File: config.mk
export PLATFORM = asap7
export DESIGN_NAME = audio_record_writer_flat
export DESIGN_NICKNAME = d
export VERILOG_FILES = /design/src/rtl/audio_record_writer_pkg.sv /design/src/rtl/audio_record_writer_if.sv /design/src/rtl/audio_record_writer_fifo.sv /design/src/rtl/audio_record_writer.sv /design/src/flat_wrapper.sv
export SDC_FILE = /design/constraint.sdc
export NUM_CORES = 2
export LEC_CHECK = 0
export BUFFER_PORTS_ARGS = -buffer_cell BUFx4_ASAP7_75t_R
export CAP_MARGIN = 20
export CELL_PAD_IN_SITES_DETAIL_PLACEMENT = 0
export CELL_PAD_IN_SITES_GLOBAL_PLACEMENT = 1
export CORE_MARGIN = 0.5
export CORE_UTILIZATION = 51
export CORNER = TC
export DETAILED_ROUTE_END_ITERATION = 10
export PLACE_DENSITY_LB_ADDON = 0.1
export SYNTH_ARGS = -nofsm -noshare
export SYNTH_HDL_FRONTEND = slang
export SYNTH_HIERARCHICAL = 1
export SYNTH_MINIMUM_KEEP_SIZE = 0
export SYNTH_SLANG_ARGS = --single-unit
File: constraint.sdc
# times in ps, capacitances in fF
create_clock -name clk -period 577 [get_ports clk]
set_clock_uncertainty 15 [all_clocks]
set_input_delay 115.4 -clock clk [delete_from_list [all_inputs] [get_ports clk]]
set_output_delay 115.4 -clock clk [all_outputs]
set_load 0.5 [all_outputs]
File: src/rtl/audio_record_writer_pkg.sv
// Shared types and constants for the audio record writer.
//   record_state_t   : take FSM states
//   SAMPLES_PER_WORD : 16-bit samples packed per DRAM word
//   WORD_WIDTH       : DRAM word width in bits
package audio_record_pkg;

  typedef enum logic [1:0] {
    IDLE    = 2'd0,
    CAPTURE = 2'd1,
    FLUSH   = 2'd2,
    DONE    = 2'd3
  } record_state_t;

  localparam int SAMPLES_PER_WORD = 8;
  localparam int SAMPLE_WIDTH     = 16;
  localparam int WORD_WIDTH       = SAMPLES_PER_WORD * SAMPLE_WIDTH;

endpackage

File: src/rtl/audio_record_writer_if.sv
// DRAM write-client port of the record writer.
//   wr_addr  : word address
//   wr_data  : packed word, sample 0 (oldest) in bits [15:0]
//   wr_valid : request pending
//   wr_ready : DRAM accepts when wr_valid && wr_ready
// master = record writer, slave = DRAM arbiter.
interface audio_record_writer_if #(
  parameter int ADDR_WIDTH = 24
);
  import audio_record_pkg::*;

  logic [ADDR_WIDTH-1:0] wr_addr;
  logic [WORD_WIDTH-1:0] wr_data;
  logic                  wr_valid;
  logic                  wr_ready;

  modport master (output wr_addr, output wr_data, output wr_valid, input  wr_ready);
  modport slave  (input  wr_addr, input  wr_data, input  wr_valid, output wr_ready);

endinterface

File: src/rtl/audio_record_writer_fifo.sv
// record_word_fifo: synchronous word FIFO between the packer and the DRAM
// write register.
//   push/push_data : write a word (ignored when full)
//   pop            : drop the head (ignored when empty)
//   head           : oldest entry
//   next           : entry behind the head, valid when multi=1
//   full/empty     : occupancy flags
//   multi          : at least two entries held
// Pointers wrap modulo FIFO_DEPTH; a separate full flag disambiguates
// equal pointers.
module record_word_fifo
  import audio_record_pkg::*;
#(
  parameter int FIFO_DEPTH = 16
) (
  input  logic                  clk,
  input  logic                  rst,
  input  logic                  push,
  input  logic [WORD_WIDTH-1:0] push_data,
  input  logic                  pop,
  output logic [WORD_WIDTH-1:0] head,
  output logic [WORD_WIDTH-1:0] next,
  output logic                  full,
  output logic                  empty,
  output logic                  multi
);

  localparam int PTR_W = $clog2(FIFO_DEPTH);

  logic [WORD_WIDTH-1:0] mem [FIFO_DEPTH];
  logic [PTR_W-1:0]      wr_ptr, rd_ptr, fill;
  logic                  full_q;
  logic                  do_push, do_pop;

  assign empty   = (wr_ptr == rd_ptr) && !full_q;
  assign full    = full_q;
  assign fill    = wr_ptr - rd_ptr;
  assign multi   = full_q || (fill > PTR_W'(1));
  assign do_push = push && !full_q;
  assign do_pop  = pop && !empty;
  assign head    = mem[rd_ptr];
  assign next    = mem[rd_ptr + PTR_W'(1)];

  always_ff @(posedge clk) begin
    if (do_push) mem[wr_ptr] <= push_data;
  end

  always_ff @(posedge clk or negedge rst) begin
    if (!rst) begin
      wr_ptr <= '0;
      rd_ptr <= '0;
      full_q <= 1'b0;
    end else begin
      if (do_push) wr_ptr <= wr_ptr + PTR_W'(1);
      if (do_pop)  rd_ptr <= rd_ptr + PTR_W'(1);
      if (do_push && !do_pop && (wr_ptr + PTR_W'(1) == rd_ptr)) full_q <= 1'b1;
      else if (do_pop && !do_push)                               full_q <= 1'b0;
    end
  end

endmodule

File: src/rtl/audio_record_writer.sv
// audio_record_writer: records a valid-strobed 16-bit sample stream into
// DRAM as packed 128-bit words at consecutive word addresses.
//   clk, rst               : clock, async active-low reset
//   record_start/stop      : single-cycle take control pulses
//   base_addr, max_words   : take parameters, latched on accepted start
//                            (max_words 0 = unlimited)
//   sample_in(_valid)      : sample stream, one strobe per sample
//   wr                     : DRAM write port (valid/ready)
//   busy, done             : FSM not idle / one-cycle end-of-take pulse
//   recorded_words         : words accepted by DRAM this/last take (saturating)
//   overflow               : sticky, a packed word was dropped on a full FIFO
module audio_record_writer
  import audio_record_pkg::*;
#(
  parameter int ADDR_WIDTH = 24,
  parameter int FIFO_DEPTH = 16,
  parameter int LEN_WIDTH  = 20
) (
  input  logic                   clk,
  input  logic                   rst,
  input  logic                   record_start,
  input  logic                   record_stop,
  input  logic [ADDR_WIDTH-1:0]  base_addr,
  input  logic [LEN_WIDTH-1:0]   max_words,
  input  logic [15:0]            sample_in,
  input  logic                   sample_in_valid,
  audio_record_writer_if.master  wr,
  output logic                   busy,
  output logic                   done,
  output logic [LEN_WIDTH-1:0]   recorded_words,
  output logic                   overflow
);

  localparam int CNT_W = $clog2(SAMPLES_PER_WORD);

  record_state_t state_q, state_d;

  logic [ADDR_WIDTH-1:0] base_q, offset_q, wr_addr_q;
  logic [LEN_WIDTH-1:0]  max_q, words_packed_q, recorded_q;
  logic [WORD_WIDTH-1:0] wr_data_q;
  logic                  wr_valid_q, overflow_q;

  logic [SAMPLES_PER_WORD-1:0][SAMPLE_WIDTH-1:0] lanes_q, word_d;
  logic [CNT_W-1:0]      count_q;

  logic                  in_capture, start_acc, limit_hit, take_sample;
  logic                  full_word, pad_push, push_req, handshake;
  logic [WORD_WIDTH-1:0] fifo_head, fifo_next;
  logic                  fifo_full, fifo_empty, fifo_multi;

  // ---------------- FSM ----------------
  assign in_capture = (state_q == CAPTURE);
  assign start_acc  = (state_q == IDLE) && record_start;
  assign limit_hit  = (max_q != '0) && (words_packed_q == max_q);

  always_ff @(posedge clk or negedge rst) begin
    if (!rst) state_q <= IDLE;
    else      state_q <= state_d;
  end

  always_comb begin
    state_d = state_q;
    case (state_q)
      IDLE:    if (record_start)              state_d = CAPTURE;
      CAPTURE: if (record_stop || limit_hit)  state_d = FLUSH;
      FLUSH:   if (fifo_empty && !wr_valid_q) state_d = DONE;
      DONE:                                   state_d = IDLE;
      default:                                state_d = IDLE;
    endcase
  end

  assign busy = (state_q != IDLE);
  assign done = (state_q == DONE);

  // ---------------- Packer ----------------
  // Once the word limit is reached, further samples are ignored even in the
  // one cycle before the FSM reaches FLUSH.
  always_comb begin
    take_sample = in_capture && sample_in_valid && !limit_hit;
    word_d      = lanes_q;
    if (take_sample) word_d[count_q] = sample_in;
    full_word   = take_sample && (count_q == CNT_W'(SAMPLES_PER_WORD - 1));
    // Lanes are cleared after every push, so a partial word is already
    // zero-padded above the last written lane.
    pad_push    = in_capture && record_stop && !limit_hit && !full_word &&
                  (take_sample || (count_q != '0));
    push_req    = full_word || pad_push;
  end

  always_ff @(posedge clk or negedge rst) begin
    if (!rst) begin
      lanes_q        <= '0;
      count_q        <= '0;
      words_packed_q <= '0;
      overflow_q     <= 1'b0;
      base_q         <= '0;
      max_q          <= '0;
    end else if (start_acc) begin
      lanes_q        <= '0;
      count_q        <= '0;
      words_packed_q <= '0;
      overflow_q     <= 1'b0;
      base_q         <= base_addr;
      max_q          <= max_words;
    end else if (push_req) begin
      lanes_q        <= '0;
      count_q        <= '0;
      // Dropped words still count so the limit tracks captured time.
      words_packed_q <= words_packed_q + 1'b1;
      if (fifo_full) overflow_q <= 1'b1;
    end else if (take_sample) begin
      lanes_q <= word_d;
      count_q <= count_q + 1'b1;
    end
  end

  record_word_fifo #(.FIFO_DEPTH(FIFO_DEPTH)) u_fifo (
    .clk       (clk),
    .rst       (rst),
    .push      (push_req),
    .push_data (word_d),
    .pop       (handshake),
    .head      (fifo_head),
    .next      (fifo_next),
    .full      (fifo_full),
    .empty     (fifo_empty),
    .multi     (fifo_multi)
  );

  // ---------------- Write port ----------------
  // The presented word stays in the FIFO until DRAM accepts it, so the FIFO
  // alone bounds how many words can be outstanding.
  assign handshake = wr_valid_q && wr.wr_ready;

  always_ff @(posedge clk or negedge rst) begin
    if (!rst) begin
      wr_valid_q <= 1'b0;
      wr_addr_q  <= '0;
      wr_data_q  <= '0;
      offset_q   <= '0;
      recorded_q <= '0;
    end else if (start_acc) begin
      offset_q   <= '0;
      recorded_q <= '0;
    end else if (handshake) begin
      offset_q <= offset_q + 1'b1;
      if (recorded_q != '1) recorded_q <= recorded_q + 1'b1;
      if (fifo_multi) begin
        wr_data_q <= fifo_next;
        wr_addr_q <= base_q + offset_q + 1'b1;
      end else begin
        wr_valid_q <= 1'b0;
      end
    end else if (!wr_valid_q && !fifo_empty) begin
      wr_data_q  <= fifo_head;
      wr_addr_q  <= base_q + offset_q;
      wr_valid_q <= 1'b1;
    end
  end

  assign wr.wr_addr     = wr_addr_q;
  assign wr.wr_data     = wr_data_q;
  assign wr.wr_valid    = wr_valid_q;
  assign recorded_words = recorded_q;
  assign overflow       = overflow_q;

endmodule

File: src/flat_wrapper.sv
// flat-port wrapper written by rule: the top's interface ports become plain ports
module audio_record_writer_flat import audio_record_pkg::*;
#(
  parameter int ADDR_WIDTH = 24,
  parameter int FIFO_DEPTH = 16,
  parameter int LEN_WIDTH  = 20
)
  (clk, rst, record_start, record_stop, base_addr, max_words, sample_in, sample_in_valid, busy, done, recorded_words, overflow, wr_wr_addr, wr_wr_data, wr_wr_valid, wr_wr_ready);
  audio_record_writer_if #(.ADDR_WIDTH(ADDR_WIDTH)) wr_i ();
  input  logic clk;
  input  logic rst;
  input  logic record_start;
  input  logic record_stop;
  input  logic [ADDR_WIDTH-1:0] base_addr;
  input  logic [LEN_WIDTH-1:0] max_words;
  input  logic [15:0] sample_in;
  input  logic sample_in_valid;
  output logic busy;
  output logic done;
  output logic [LEN_WIDTH-1:0] recorded_words;
  output logic overflow;
  output wire logic [$bits(wr_i.wr_addr)-1:0] wr_wr_addr;
  output wire logic [$bits(wr_i.wr_data)-1:0] wr_wr_data;
  output wire logic [$bits(wr_i.wr_valid)-1:0] wr_wr_valid;
  input wire logic [$bits(wr_i.wr_ready)-1:0] wr_wr_ready;
  assign wr_wr_addr = wr_i.wr_addr;
  assign wr_wr_data = wr_i.wr_data;
  assign wr_wr_valid = wr_i.wr_valid;
  assign wr_i.wr_ready = wr_wr_ready;
  audio_record_writer #(.ADDR_WIDTH(ADDR_WIDTH), .FIFO_DEPTH(FIFO_DEPTH), .LEN_WIDTH(LEN_WIDTH)) u_core (.clk(clk), .rst(rst), .record_start(record_start), .record_stop(record_stop), .base_addr(base_addr), .max_words(max_words), .sample_in(sample_in), .sample_in_valid(sample_in_valid), .wr(wr_i), .busy(busy), .done(done), .recorded_words(recorded_words), .overflow(overflow));
endmodule
==> out/qor.yml <==
worst_setup_path:
  endpoint_kind: "flop"
  arrival_ps: 687
  rrSetupSlack_ps: -13
  reg2reg_to: "u_core/wr.wr_data[54]$_DFFE_PN0P_"
  worstSetupStartpointType: "flop"
  path_class: "reg -> reg"
  crit_required_ps: 675
  crit_path_max_fanout: 89
  worstRegToRegCells: 10
  rr_startpoint: "u_core/u_fifo/rd_ptr[0]$_DFFE_PN0P_"
outcome:
  status: "finished, violations left"
  violations: "max-slew violations, negative setup slack"
finish:
  drive_gt1_share_pct: 23.6
  antennaDiodeCount: 0
  area_delta_synth_final_pct: 5.54
  finalNetCount: 15600
  final.fill_count: 19100
  post-route-util_pct: 54.1
  final_area_mm2: 0.00204
placement:
  pre_cts_slack_ps: 16.6
  io_buffers: 241
  gp_congestion: 0.583
  dp_hpwl_um: 33300
  placed_area_mm2: 0.00195
detailed_routing:
  route.m3.wl_um: 27000
  wl_m4_um: 6110
  m2Wirelength_um: 20700
  via_per_inst: 8.80
  dr.pass1.iters: 6
  ant_nets: 0
  routed_wl_um: 55100
  wire_per_inst_um: 3.37
  drc_errors: 0
  drt-initial-drc-count: 3844
  vias: 144000
  top_layer: "M6"
power:
  p_leak_nw: 1760
  p_per_area_mw_per_mm2: 15100
  ir_worst_vdd_mv: 6.97
grt:
  grt_pass1_wl_um: 77900
  grtUsageTotal_pct: 16.2
  grt_pass1_vias: 125000
  grt_max_degree: 197
  grt-ovfl-total: 0
floorplanning:
  core_area_mm2: 0.00377
  rows: 227
  dieArea_mm2: 0.00391
  die_height_um: 62.5
  die_w_um: 62.5
  io_pins: 242
  start_util_pct: 51.3
sta:
  fmax_mhz: 1700
  maxSlewViolCount: 13
  whs_ps: 35.0
  fin_crit_ps: 590
  maxSlewHeadroom_pct: -3.40
  fin_ws_ps: -12.5
  finalCritPeriodShare_pct: 102
  hold_viol: 0
  tightest_slew_ps: 331
  setup_tns_ps: -29.6
  rsz0062_at_grt: "false"
  setup_viol: 6
clock_tree:
  cts_tree: "done"
  clkTransAtPathRegs_ps: 16
  clock_latency_ps: 126
  cts_root_buf: "BUFx16f"
  cts_htree_levels: 4
  cts_sinks: 2452
  cts_made_buffers: 144
  clockBufferDepth: 4
worst_hold_path:
  hold_path_startpoint: "wr_wr_ready"
  hold_path.class: "in -> reg"
  min_to: "u_core/wr.wr_valid$_DFFE_PN0P_"
  whs_path_depth: 4
logic_synthesis:
  ys_ff_latch: 2452
  synth_area_mm2: 0.00193
  synth_cell_types: 51
  synth.avg_cell_area_um2: 0.124
  ys_seq_area_share_pct: 38.8
  yosys_warnings: 34
  synthCells: 15600
  async_flop_share_pct: 16.5
  synth_flop_cell: "DFFHQNx1"
run:
  maxCapViolCount: 0
## worst max-delay path by stage
stage | start | cells after the start | endpoint
after floorplan | u_core/max_q[0]$_DFFE_PN0P_ | 14 | u_core/u_fifo/mem[3][100]$_DFFE_PP_
after global placement | wr_wr_ready | 8 | u_core/wr.wr_data[32]$_DFFE_PN0P_
after detailed placement | wr_wr_ready | 8 | u_core/wr.wr_data[36]$_DFFE_PN0P_
after CTS | u_core/max_q[19]$_DFFE_PN0P_ | 12 | u_core/u_fifo/mem[3][62]$_DFFE_PP_
after global routing | u_core/max_q[19]$_DFFE_PN0P_ | 11 | u_core/u_fifo/mem[7][8]$_DFFE_PP_
final | u_core/u_fifo/rd_ptr[0]$_DFFE_PN0P_ | 10 | u_core/wr.wr_data[54]$_DFFE_PN0P_
## routing by layer
layer,track usage [%],vias up
M5,2.51,2
M7,0,-
M2,38.6,80700
M1,-,52400
M6,0,0
M3,34.1,9748
M4,3.50,839
## report_power, final
| group | internal [mW] | switching, mW |
|---|---|---|
| Clock | 2.92 | 1.88 |
| Sequential | 8.36 | 1.61 |
| Combinational | 8.23 | 7.83 |
## final cells by class
| class | count | area, µm² | area share (%) |
|---|---|---|---|
| clock inverter | 31 | 3.08 | 0.151 |
| tie | 404 | 17.7 | 0.867 |
| clock buffer | 230 | 75.5 | 3.70 |
| multi-input combinational | 10500 | 1020 | 49.9 |
| inverter | 1180 | 51.9 | 2.55 |
| sequential | 2452 | 750 | 36.8 |
| timing repair buffer | 897 | 102 | 5.00 |
| tap | 683 | 19.9 | 0.977 |
## critical path, stage by stage, from the launching register on
cell and delay [ps]:
DFFASRHQNx1 97, BUFx6f 42, BUFx6f 31, BUFx6f 34, OA211x2 106, OR3x1 30, OA211x2 36, AO21x1 22
AND3x1 17, AO21x1 29, OA21x2 28
## layout by cell type, fill, tap and decap left out, types with 17 or more instances in the layout
master / n
AND2x2: 603
OA33x2: 20
BUFx16f: 17
AND3x1: 213
TIEHIx1: 404
AO222x2: 56
BUFx4f: 19
INVx1: 1177
BUFx24: 148
AOI21x1: 354
AND4x1: 30
OR2x2: 102
BUFx4: 239
AOI211x1: 50
BUFx2: 119
INVx3: 22
OA22x2: 17
OA21x2: 473
BUFx10: 70
NOR2x1: 2312
OR3x1: 326
AO21x1: 3153
AO31x2: 19
BUFx3: 303
DFFHQNx1: 2048
OR4x1: 28
AO32x1: 32
XOR2x2: 50
XNOR2x2: 56
BUFx6f: 205
OAI21x1: 121
NAND2x1: 919
AO221x1: 306
OA211x2: 1090
DFFASRHQNx1: 404
AOI221x1: 20
## cells by family after synthesis
kind of cell             synth area share, %
AO/OA/AOI/OAI                           30.9
XOR/XNOR                               0.889
adder cells (fa/ha/maj)               0.0921
buffers and inverters                   8.44
flip-flops                              38.8
other                                0.00453
AND/OR/NAND/NOR                         20.8
## per-stage QoR
step,std cells,total power [mW]
after floorplan,16000,23.5
after global placement,16000,25.8
after detailed placement,16000,25.9
after CTS,16300,30.6
after global routing,16300,31.7
final,16300,30.8
## flip-flops by register name, indices dropped and copies added (netlist names)
name	count
u_core/words_packed_q	20
u_core/base_q	24
u_core/u_fifo/rd_ptr	4
u_core/u_fifo/mem	2048
u_core/lanes_q	128
u_core/u_fifo/wr_ptr	4
u_core/offset_q	24
u_core/recorded_words	20
u_core/overflow	1
u_core/max_q	20
u_core/state_q	2
u_core/wr.wr_addr	24
u_core/wr.wr_data	128
u_core/count_q	3
u_core/u_fifo/full	1
u_core/wr.wr_valid	1
## synthesized netlist by cell type, types with 16 or more instances
cell	instances	share of area (%)
NOR2x1	2312	10
XOR2x2	50	0.42
NAND2x1	919	4.2
AO222x2	56	0.51
OA22x2	17	0.13
OA222x2	16	0.14
AND4x1	30	0.16
AO32x1	32	0.19
BUFx3	125	0.57
INVx1	1178	2.7
XNOR2x2	56	0.47
AND3x1	214	0.97
AOI21x1	354	2.1
AND2x2	603	2.7
AO21x1	3153	14
DFFHQNx1	2048	31
AOI221x1	20	0.21
BUFx2	1340	5.1
OR3x1	326	1.5
OR2x2	102	0.46
OR4x1	28	0.15
OA211x2	1090	6.6
OA21x2	473	2.5
AO221x1	306	2.3
OA33x2	20	0.15
AOI211x1	50	0.45
DFFASRHQNx1	404	7.9
OAI21x1	121	0.73
AO31x2	19	0.23
## timing repair
item / CTS / global route
resized for setup: 0 / 1
hold buffers: 88 / 0
endpoints found under the setup margin: 0 / 6
endpoints found under the hold margin: 96 / 0
setup buffers: 0 / 0
No activity file was read; power rests on OpenSTA's default activity.
